[src/rtl/game_pkg.sv]
// Shared level-2 game definitions: FSM state encodings, default encoder key and
// the symbol encoder used by the RNG and by any scorer model.
package game_pkg;

    typedef enum logic [1:0] {
        ST_IDLE      = 2'b00,
        ST_DRAW      = 2'b01,
        ST_LOAD_HOLD = 2'b10,
        ST_READY     = 2'b11
    } state_e;

    localparam logic [3:0] DEFAULT_KEY = 4'b1010;

    // enc(s) = rotate-left-by-one of (s ^ key)
    function automatic logic [3:0] enc(input logic [3:0] s, input logic [3:0] key);
        logic [3:0] t;
        t = s ^ key;
        return {t[2:0], t[3]};
    endfunction

endpackage

[src/rtl/lfsr8.sv]
// Free-running 8-bit Fibonacci LFSR (taps 8,6,5,4) that reseeds on reset and
// escapes the all-zero lock-up state by reloading SEED.
module lfsr8 #(
    parameter logic [7:0] SEED = 8'hA5
) (
    input  logic       clock,
    input  logic       reset,
    output logic [7:0] q
);

    logic [7:0] lfsr_q;
    logic [7:0] lfsr_d;

    always_comb begin
        if (lfsr_q == '0) begin
            lfsr_d = SEED;
        end else begin
            lfsr_d = {lfsr_q[6:0], lfsr_q[7] ^ lfsr_q[5] ^ lfsr_q[4] ^ lfsr_q[3]};
        end
    end

    always_ff @(posedge clock) begin
        if (!reset) begin
            lfsr_q <= SEED;
        end else begin
            lfsr_q <= lfsr_d;
        end
    end

    assign q = lfsr_q;

endmodule

[src/rtl/symbol_rng_level2.sv]
// Level-2 symbol source: draws a non-repeating 4-bit symbol on request, presents
// it with its encrypted code for a fixed load window, and counts game rounds.
module symbol_rng_level2
    import game_pkg::*;
#(
    parameter logic [7:0]  SEED        = 8'hA5,
    parameter logic [3:0]  KEY         = DEFAULT_KEY,
    parameter int unsigned HOLD_CYCLES = 50_000_000,
    parameter int unsigned HOLD_W      = 26,
    parameter int unsigned ROUNDS      = 20
) (
    input  logic       clock,
    input  logic       reset,
    input  logic       clear,
    input  logic       gen_req,
    output logic [3:0] symbol,
    output logic [3:0] rng_op,
    output logic       rng_load,
    output logic [7:0] round_cnt,
    output logic       game_done
);

    logic [7:0]        lfsr;
    logic [3:0]        cand;
    state_e            state_q,    state_d;
    logic [3:0]        symbol_q,   symbol_d;
    logic [3:0]        rng_op_q,   rng_op_d;
    logic              rng_load_q, rng_load_d;
    logic [HOLD_W-1:0] hold_q,     hold_d;
    logic [7:0]        round_q,    round_d;
    logic              done_q,     done_d;

    lfsr8 #(.SEED(SEED)) u_lfsr (
        .clock (clock),
        .reset (reset),
        .q     (lfsr)
    );

    // Fall back to the upper nibble, then to symbol+1, so a draw never repeats.
    always_comb begin
        cand = lfsr[3:0];
        if (cand == symbol_q) begin
            cand = lfsr[7:4];
            if (cand == symbol_q) begin
                cand = symbol_q + 4'd1;
            end
        end
    end

    always_comb begin
        state_d    = state_q;
        symbol_d   = symbol_q;
        rng_op_d   = rng_op_q;
        rng_load_d = rng_load_q;
        hold_d     = hold_q;
        round_d    = round_q;
        done_d     = done_q;
        case (state_q)
            ST_IDLE, ST_READY: begin
                if (gen_req && !done_q) begin
                    state_d = ST_DRAW;
                end
            end
            ST_DRAW: begin
                symbol_d   = cand;
                rng_op_d   = enc(cand, KEY);
                rng_load_d = 1'b1;
                hold_d     = HOLD_W'(HOLD_CYCLES - 1);
                round_d    = round_q + 8'd1;
                done_d     = ((round_q + 8'd1) == 8'(ROUNDS));
                state_d    = ST_LOAD_HOLD;
            end
            ST_LOAD_HOLD: begin
                if (hold_q == '0) begin
                    rng_load_d = 1'b0;
                    state_d    = ST_READY;
                end else begin
                    hold_d = hold_q - 1'b1;
                end
            end
            default: begin
                state_d    = ST_IDLE;
                symbol_d   = '0;
                rng_op_d   = '0;
                rng_load_d = 1'b0;
                hold_d     = '0;
                round_d    = '0;
                done_d     = 1'b0;
            end
        endcase
    end

    always_ff @(posedge clock) begin
        if (!reset || clear) begin
            state_q    <= ST_IDLE;
            symbol_q   <= '0;
            rng_op_q   <= '0;
            rng_load_q <= 1'b0;
            hold_q     <= '0;
            round_q    <= '0;
            done_q     <= 1'b0;
        end else begin
            state_q    <= state_d;
            symbol_q   <= symbol_d;
            rng_op_q   <= rng_op_d;
            rng_load_q <= rng_load_d;
            hold_q     <= hold_d;
            round_q    <= round_d;
            done_q     <= done_d;
        end
    end

    assign symbol    = symbol_q;
    assign rng_op    = rng_op_q;
    assign rng_load  = rng_load_q;
    assign round_cnt = round_q;
    assign game_done = done_q;

endmodule

[config.mk]
export PLATFORM = ihp-sg13g2
export DESIGN_NAME = symbol_rng_level2
export DESIGN_NICKNAME = d
export VERILOG_FILES = /design/src/rtl/game_pkg.sv /design/src/rtl/lfsr8.sv /design/src/rtl/symbol_rng_level2.sv
export SDC_FILE = /design/constraint.sdc
export NUM_CORES = 1
export LEC_CHECK = 0
export BUFFER_PORTS_ARGS = -buffer_cell sg13g2_buf_2
export CORE_MARGIN = 35
export CORE_UTILIZATION = 64
export CTS_CLUSTER_DIAMETER = 80
export DETAILED_ROUTE_END_ITERATION = 6
export MAX_ROUTING_LAYER = Metal4
export PLACE_DENSITY = 0.87
export SLEW_MARGIN = 10
export SYNTH_ARGS = -nofsm -noshare
export SYNTH_HDL_FRONTEND = slang
export SYNTH_SLANG_ARGS = --single-unit
[constraint.sdc]
create_clock -name clock -period 3 [get_ports clock]
set_clock_uncertainty 0.2 [all_clocks]
set_input_delay 0.3 -clock clock [delete_from_list [all_inputs] [get_ports clock]]
set_output_delay 0.3 -clock clock [all_outputs]
set_load 0.02 [all_outputs]
==> results of run 1 <==
==> sequential cells by signal, summed over array words and instances (netlist names) <==
name       count
game_done      1
rng_op         2
hold_q        26
round_cnt      8
u_lfsr.q       8
state_q        2
rng_load       1
symbol         4
==> Yosys cell counts (all sizes together) <==
| master | count |
|---|---|
| dfrbpq | 52 |
| nor2 | 31 |
| o21ai | 27 |
| a21oi | 25 |
| nand2 | 23 |
| nor3 | 19 |
| buf | 17 |
| xor2 | 16 |
| nor4 | 15 |
| inv | 13 |
| nand4 | 10 |
| and2 | 9 |
| nand2b | 9 |
| nand3 | 9 |
| mux2 | 7 |
| nor2b | 6 |
| a221oi | 5 |
| xnor2 | 5 |
| or2 | 4 |
| a22oi | 3 |
| or3 | 3 |
| a21o | 2 |
| and3 | 2 |
| and4 | 1 |
| tiehi | 1 |
==> metal layers <==
metal	GRT usage	wire, um	share of wire
Metal2	0.116	4640	0.53
Metal3	0.0703	3590	0.41
Metal4	0.00256	519	0.059
Metal5	-	0	0
==> power breakdown <==
| part | internal [mW] | total [mW] | switching [mW] |
|---|---|---|---|
| registers | 0.955 | 0.970 | 0.0151 |
| clock network | 0.115 | 0.263 | 0.149 |
| logic | 0.0417 | 0.112 | 0.0702 |
==> kinds of logic (layout without fill, tap and decap cells) <==
kind of cell,count (synthesis),in the layout
AND/OR/NAND/NOR,141,141
AO/OA/AOI/OAI,62,62
flip-flops,52,52
buffers and inverters,30,64
XOR/XNOR,21,21
multiplexers,7,7
other,1,52
==> cell type report <==
type | instances | area share
Inverter | 13 | 0.0122
Sequential cell | 52 | 0.439
Clock buffer | 9 | 0.0225
Timing Repair Buffer | 38 | 0.0541
Clock inverter | 4 | 0.00375
Tie cell | 52 | 0.0650
Multi-Input combinational cell | 231 | 0.404
==> critical path: stages, from the launching register on <==
cell      delay, ns
dfrbpq_1       0.21
nor4_2         0.30
nand4_1        0.19
o21ai_1        0.29
buf_1          0.19
nand2_2        0.11
buf_1          0.17
o21ai_1        0.07
a221oi_1       0.09
==> worst max-delay path by stage <==
stage	slack [ns]	to
3_5_place_dp	1.10	hold_q[3]
4_1_cts	1.09	hold_q[3]
3_3_place_gp	1.22	hold_q[0]
5_1_grt	0.94	hold_q[0]
6_report	1.05	hold_q[3]
2_1_floorplan	1.53	hold_q[10]
==> metrics by stage <==
stage / cell area, um2 / setup slack [ns] / utilization / cells / hold slack (ns)
floorplan: 5520 / 1.53 / - / 365 / 0.0787
global placement: 5650 / 1.22 / 0.761 / 386 / 0.0870
detailed placement: 5650 / 1.10 / 0.761 / 386 / 0.0839
CTS: 5800 / 1.09 / 0.782 / 399 / 0.0478
global route: 5800 / 0.944 / 0.782 / 399 / 0.0372
finish: 5800 / 1.05 / 0.782 / 399 / 0.0592
==> flow_summary.yaml, run 1 <==
setup_path:
  required_ns: 2.91
  arrival_ns: 1.86
  crit_start: "hold_q[10]"
  r2r_cells: 8
  r2r_end: "hold_q[3]"
  critPathCaptureType: "flop"
  rrSetupSlack_ns: 1.05
  r2r_start: "hold_q[10]"
  path_class: "reg2reg"
  cp_max_fo: 8
  cp-start-kind: "flop"
sta:
  final.setup.tns_ns: 0
  drv_fanout: 0
  tightest_slew_ns: 0.494
  finalSetupViolCount: 0
  finalCritPeriodShare: 0.649
  fin_crit_ns: 1.95
  slew_violations: 0
  slew_headroom: 0.803
  fmax_ghz: 0.514
  grt_setup_unrepaired: "no"
  hold_viol_final: 0
clock_tree:
  cts_made_buffers: 9
  insertion_delay_ns: 0.24
  htree_levels: 3
  cts_root_buf: "buf_4"
  cts_resized: 0
  cts_tree: "done"
  postCtsSetupBuffers: 0
  cts_num_sinks: 52
  cts_hold_buf: 0
  cts_max_path_buffers: 2
  clkTransAtPathRegs_ns: 0.05
layout:
  seqCellArea_um2: 2550
  diodes: 0
  layout.nets: 401
  fillers: 309
  syn2layout_area_growth_pct: 12.6
  drive_gt1_frac: 0.100
  multi_input_comb_area_um2: 2340
  mostFrequentLayoutCells: "52 x dfrbpq_1, 52 x tiehi, 31 x nor2_1, 27 x o21ai_1, 25 x a21oi_1"
logic_synthesis:
  synth_area_um2: 5150
  synth_compound_area_frac: 0.117
  ys_warn_count: 1
  seq_area_frac_synth: 0.494
  synth_comb_area_leader: "simple AND/OR/NAND/NOR gates"
  synthCells: 314
  synthXorXnorAreaFrac: 0.0592
  yosysTopAreaCellShare: 0.494
  synth.distinct_cells: 33
  yosys-mux-area-fraction: 0.0246
  synth-simple-area-share: 0.254
  yosys.area.top_type: "dfrbpq_1"
  synthTopCellsByArea: "dfrbpq_1 49%, o21ai_1 4.8%, xor2_1 4.5%"
  ys_ff_latch: 52
  avgSynthCellArea_um2: 16.4
place:
  dp_hpwl_um: 6710
  io_buffers: 21
  gp_congestion: 0.585
global_route:
  grtUsageTotal: 0.0635
  grt_max_degree: 9
  first_global_vias: 2284
  gr-total-overflow: 0
  antenna_found_initial: 0
  grt_pass1_wl_um: 13900
die:
  io_pins: 22
  initial_core_util: 0.694
  dieArea_um2: 25500
  fp.dieW_um: 160
  rows: 22
  core_region_area_um2: 7420
  tapCellCount: 0
  fp.dieH_um: 160
hold_path:
  min_path_cells: 2
  hold_path_end: "u_lfsr.q[4]"
  hp-class: "in2reg"
  holdCritStartpoint: "reset"
detailed_routing:
  route.vias.total: 2422
  post_drt_wl_per_cell_um: 21.9
  ant_nets: 0
  wl_um: 8740
  route.detailed.drc: 0
  drt_iter0_drc: 195
  drtPass1Iterations: 4
  viasPerCell: 6.07
power:
  peakVddDrop_uv: 1530
  p_leak_nw: 132
  totalPowerFinal_mw: 1.35
  power.density_nw_per_um2: 232
outcome:
  status: "complete, no violations"
run:
  maxCapViolations: 0
Power figures use the tool's default switching activity.
==> run 2: changes to the inputs <==
--- a/config.mk
+++ b/config.mk
@@ -7,11 +7,11 @@
 export LEC_CHECK = 0
 export BUFFER_PORTS_ARGS = -buffer_cell sg13g2_buf_2
 export CORE_MARGIN = 35
-export CORE_UTILIZATION = 64
+export CORE_UTILIZATION = 54
 export CTS_CLUSTER_DIAMETER = 80
 export DETAILED_ROUTE_END_ITERATION = 6
 export MAX_ROUTING_LAYER = Metal4
-export PLACE_DENSITY = 0.87
+export PLACE_DENSITY = 0.78
 export SLEW_MARGIN = 10
 export SYNTH_ARGS = -nofsm -noshare
 export SYNTH_HDL_FRONTEND = slang
==> constraint.sdc (replaced) <==
create_clock -name clock -period 1.7 [get_ports clock]
set_clock_uncertainty 0.2 [all_clocks]
set_input_delay 0.17 -clock clock [delete_from_list [all_inputs] [get_ports clock]]
set_output_delay 0.17 -clock clock [all_outputs]
set_load 0.02 [all_outputs]
==> flow_summary.yaml, run 2 (synthesis gave the netlist of run 1 again) <==
detailed_routing:
  wl_um: 9100
  viasPerCell: 5.82
  route.vias.total: 2449
  route.detailed.drc: 0
  drt_iter0_drc: 152
  post_drt_wl_per_cell_um: 21.6
  drtPass1Iterations: 4
  ant_nets: 0
sta:
  slew_violations: 0
  fin_hold_ws_ns: 0.00622
  finalCritPeriodShare: 0.964
  tightest_slew_ns: 0.345
  fmax_ghz: 0.610
  slew_headroom: 0.862
  hold_viol_final: 0
  finalSetupViolCount: 0
  fin_crit_ns: 1.64
  drv_fanout: 0
  setup_slack_ns: 0.0613
run:
  maxCapViolations: 0
hold_path:
  min_path_cells: 4
  hp-class: "in2reg"
clock_tree:
  cts_root_buf: "buf_4"
  clkTransAtPathRegs_ns: 0.05
  htree_levels: 3
  cts_made_buffers: 9
  cts_tree: "done"
  cts_max_path_buffers: 2
  cts_num_sinks: 52
  insertion_delay_ns: 0.23
setup_path:
  cp_max_fo: 5
  path_class: "reg2reg"
  critPathCaptureType: "flop"
  rrSetupSlack_ns: 0.06
  required_ns: 1.58
  cp-start-kind: "flop"
  arrival_ns: 1.51
  r2r_cells: 6
global_route:
  antenna_found_initial: 0
  grt_pass1_wl_um: 14900
  grt_max_degree: 9
  gr-total-overflow: 0
  first_global_vias: 2412
  grtUsageTotal: 0.0611
place:
  gp_congestion: 0.613
  io_buffers: 21
  dp_hpwl_um: 7130
  place_area_um2: 5800
  place_ws_ns: 0.0282
layout:
  diodes: 0
  layout.nets: 423
  regMostFlops: "hold_q"
  fin_area_um2: 6010
  drive_gt1_frac: 0.109
  mostFrequentLayoutCells: "52 x dfrbpq_1, 52 x tiehi, 34 x buf_1, 30 x nor2_1, 27 x o21ai_1"
  largest_register_ffs: 26
  syn2layout_area_growth_pct: 16.6
die:
  core_region_area_um2: 9210
  initial_core_util: 0.560
  io_pins: 22
  fp.dieH_um: 168
  rows: 25
  fp.dieW_um: 168
  dieArea_um2: 28100
  tapCellCount: 0
power:
  power.density_nw_per_um2: 399
  peakVddDrop_uv: 3520
  totalPowerFinal_mw: 2.40
  p_leak_nw: 226
outcome:
  status: "complete, no violations"
==> run 2: cell types whose count changed in the layout (fill, tap and decap cells not counted), sizes merged <==
| cell | delta |
|---|---|
| dlygate4sd3 | +1 |
| buf | +21 |
==> run 2: final cells by class <==
class,instances,area [um2]
Clock buffer,9,131
Tie cell,52,377
Inverter,13,70.8
Fill cell,472,3200
Clock inverter,4,21.8
Multi-Input combinational cell,231,2360
Timing Repair Buffer,60,504
Sequential cell,52,2550
==> run 2: repair_timing <==
| item | CTS | global route |
|---|---|---|
| setup buffers | 0 | 4 |
| endpoints found under the hold margin | 4 | 0 |
| resized for setup | 0 | 2 |
| hold buffers | 1 | 0 |
| setup endpoints to repair | 0 | 15 |
==> run 2: path summary, 6_finish.rpt <==
path                      to  startpoint
hold / removal     hold_q[8]       clear
setup / recovery  hold_q[21]   hold_q[9]
setup reg to reg  hold_q[21]   hold_q[9]
hold reg to reg    rng_op[2]   rng_op[2]
==> run 2: power by group <==
group          switching [mW]  internal, mW  total, mW
Combinational           0.135        0.0857      0.221
Clock                   0.263         0.203      0.466
Sequential             0.0258          1.69       1.71
Total                   0.424          1.97       2.40
==> run 2: routing by layer <==
metal / wire, um / part of all wire / up-vias / GRT usage
Metal5: 0 / 0 / - / -
Metal2: 4980 / 0.55 / 1076 / 0.117
Metal1: - / - / 1294 / -
Metal4: 385 / 0.042 / 0 / 0
Metal3: 3740 / 0.41 / 79 / 0.0653
==> run 2: through the flow <==
| step | setup TNS, ns | utilization | cells |
|---|---|---|---|
| 6_report | 0 | 0.653 | 421 |
| 4_1_cts | 0 | 0.648 | 417 |
| 3_3_place_gp | 0 | 0.630 | 403 |
| 2_1_floorplan | 0 | - | 365 |
| 5_1_grt | -0.0174 | 0.653 | 421 |
| 3_5_place_dp | 0 | 0.630 | 403 |
==> run 2: worst max-delay path, cell delays in order, from the launching register on <==
cell and delay (ns):
dfrbpq_1 0.21, nor3_1 0.16, and4_1 0.25, nand3_1 0.22, nor3_2 0.16, o21ai_1 0.09
a221oi_1 0.19
==> run 3: changes to the inputs <==
--- a/config.mk
+++ b/config.mk
@@ -6,12 +6,14 @@
 export NUM_CORES = 1
 export LEC_CHECK = 0
 export BUFFER_PORTS_ARGS = -buffer_cell sg13g2_buf_2
+export CELL_PAD_IN_SITES_DETAIL_PLACEMENT = 1
+export CELL_PAD_IN_SITES_GLOBAL_PLACEMENT = 1
 export CORE_MARGIN = 35
-export CORE_UTILIZATION = 54
+export CORE_UTILIZATION = 44
 export CTS_CLUSTER_DIAMETER = 80
 export DETAILED_ROUTE_END_ITERATION = 6
 export MAX_ROUTING_LAYER = Metal4
-export PLACE_DENSITY = 0.78
+export PLACE_DENSITY_LB_ADDON = 0.1
 export SLEW_MARGIN = 10
 export SYNTH_ARGS = -nofsm -noshare
 export SYNTH_HDL_FRONTEND = slang
==> flow_summary.yaml, run 3 (synthesis gave the netlist of run 1 again) <==
outcome:
  status: "complete, no violations"
layout:
  fin_area_um2: 5950
  seqCellArea_um2: 2550
  drive_gt1_frac: 0.108
  syn2layout_area_growth_pct: 15.6
  multi_input_comb_area_um2: 2350
  regMostFlops: "hold_q"
  mostFrequentLayoutCells: "52 x dfrbpq_1, 52 x tiehi, 31 x nor2_1, 29 x buf_1, 27 x o21ai_1"
  diodes: 0
  largest_register_ffs: 26
  fillers: 779
  layout.nets: 418
sta:
  hold_viol_final: 0
  fin_hold_ws_ns: 0.0303
  slew_headroom: 0.886
  finalSetupViolCount: 0
  grt_setup_unrepaired: "no"
  fin_crit_ns: 1.58
  tightest_slew_ns: 0.287
  finalCritPeriodShare: 0.929
  fmax_ghz: 0.633
  final.setup.tns_ns: 0
  slew_violations: 0
  drv_fanout: 0
setup_path:
  r2r_start: "hold_q[9]"
  crit_path_end: "hold_q[21]"
  crit_start: "hold_q[9]"
  arrival_ns: 1.48
  critPathBufInv: 0
  path_cells: "nor3_1 > and4_1 > nand3_1 > nor3_2 > o21ai_1 > a221oi_1"
  cpPeakStageDelay_ns: 0.24
  rrSetupSlack_ns: 0.12
  worstSetupPathDepth: 6
  critPathSlowestCell: "and4_1"
  cp_max_fo: 6
  r2r_end: "hold_q[21]"
  critical-path-top-delay-family: "simple AND/OR/NAND/NOR gates"
  r2r_cells: 6
  required_ns: 1.60
  path_class: "reg2reg"
  critPathCaptureType: "flop"
  cp-start-kind: "flop"
detailed_routing:
  ant_nets: 0
  wl_um: 9770
  drtPass1Iterations: 4
  route.detailed.drc: 0
  route.vias.total: 2389
  viasPerCell: 5.74
  drt_iter0_drc: 93
  post_drt_wl_per_cell_um: 23.5
clock_tree:
  cts_made_buffers: 9
  cts_root_buf: "buf_4"
  cts_tree: "done"
  htree_levels: 3
  insertion_delay_ns: 0.24
  postCtsSetupBuffers: 0
  clkTransAtPathRegs_ns: 0.05
  cts_max_path_buffers: 2
  cts_num_sinks: 52
place:
  dp_hpwl_um: 7610
  io_buffers: 21
  place_area_um2: 5770
  gp_congestion: 0.611
die:
  fp.dieW_um: 178
  dieArea_um2: 31800
  tapCellCount: 0
  core_region_area_um2: 11000
  rows: 27
  initial_core_util: 0.467
  io_pins: 22
  fp.dieH_um: 178
power:
  p_leak_nw: 298
  totalPowerFinal_mw: 2.40
  peakVddDrop_uv: 4210
  power.density_nw_per_um2: 403
global_route:
  grtUsageTotal: 0.0598
  antenna_found_initial: 0
  first_global_vias: 2581
  grt_max_degree: 9
  grt_pass1_wl_um: 16000
  gr-total-overflow: 0
run:
  maxCapViolations: 0
hold_path:
  hp-class: "in2reg"
==> run 3: changes by cell type in the layout (fill, tap and decap cells not counted), sizes merged <==
cell  change
buf       -5
==> run 3: final cells by class <==
type / instances / share of cell area
sequential: 52 / 0.428
multi-input combinational: 231 / 0.395
timing repair buffer: 55 / 0.0762
tie: 52 / 0.0634
clock buffer: 9 / 0.0219
inverter: 13 / 0.0119
clock inverter: 4 / 0.00366
==> run 3: timing repair <==
| item | in CTS | in global routing |
|---|---|---|
| gates resized for setup | 0 | 2 |
| hold buffers | 1 | 0 |
| endpoints found under the setup margin | 0 | 9 |
| hold endpoints to repair | 4 | 0 |
==> run 3: worst reg2reg max path: stages (launching register included) <==
cell	delay [ns]
dfrbpq_1	0.21
nor3_1	0.15
and4_1	0.24
nand3_1	0.24
nor3_2	0.18
o21ai_1	0.09
a221oi_1	0.14
==> run 3: worst min-delay path by stage <==
stage	startpoint	endpoint	slack, ns	cells past startpoint
4_1_cts	gen_req	state_q[0]	0.01	4
3_3_place_gp	rng_op[2]	rng_op[2]	0.08	2
6_report	gen_req	state_q[0]	0.03	4
2_1_floorplan	reset	u_lfsr.q[1]	0.06	1
5_1_grt	gen_req	state_q[0]	0.02	4
3_5_place_dp	rng_op[2]	rng_op[2]	0.09	2
==> run 3: stage by stage <==
step                      worst slack (ns)   util  std cells
after floorplan                      0.226      -        365
after CTS                           0.0533  0.539        416
after global routing               0.00418  0.540        416
final                                0.121  0.540        416
after detailed placement            0.0733  0.524        402
after global placement               0.145  0.524        402
==> run 3: power breakdown <==
group | switching [mW] | internal, mW
clock network | 0.272 | 0.203
logic | 0.132 | 0.0815
registers | 0.0269 | 1.69
==> run 3: layer usage <==
metal,part of all wire,track usage,wire (um),up-vias
Metal5,0,-,0,-
Metal3,0.42,0.0692,4140,38
Metal4,0.024,0,232,0
Metal2,0.55,0.108,5390,1060
Metal1,-,-,-,1291
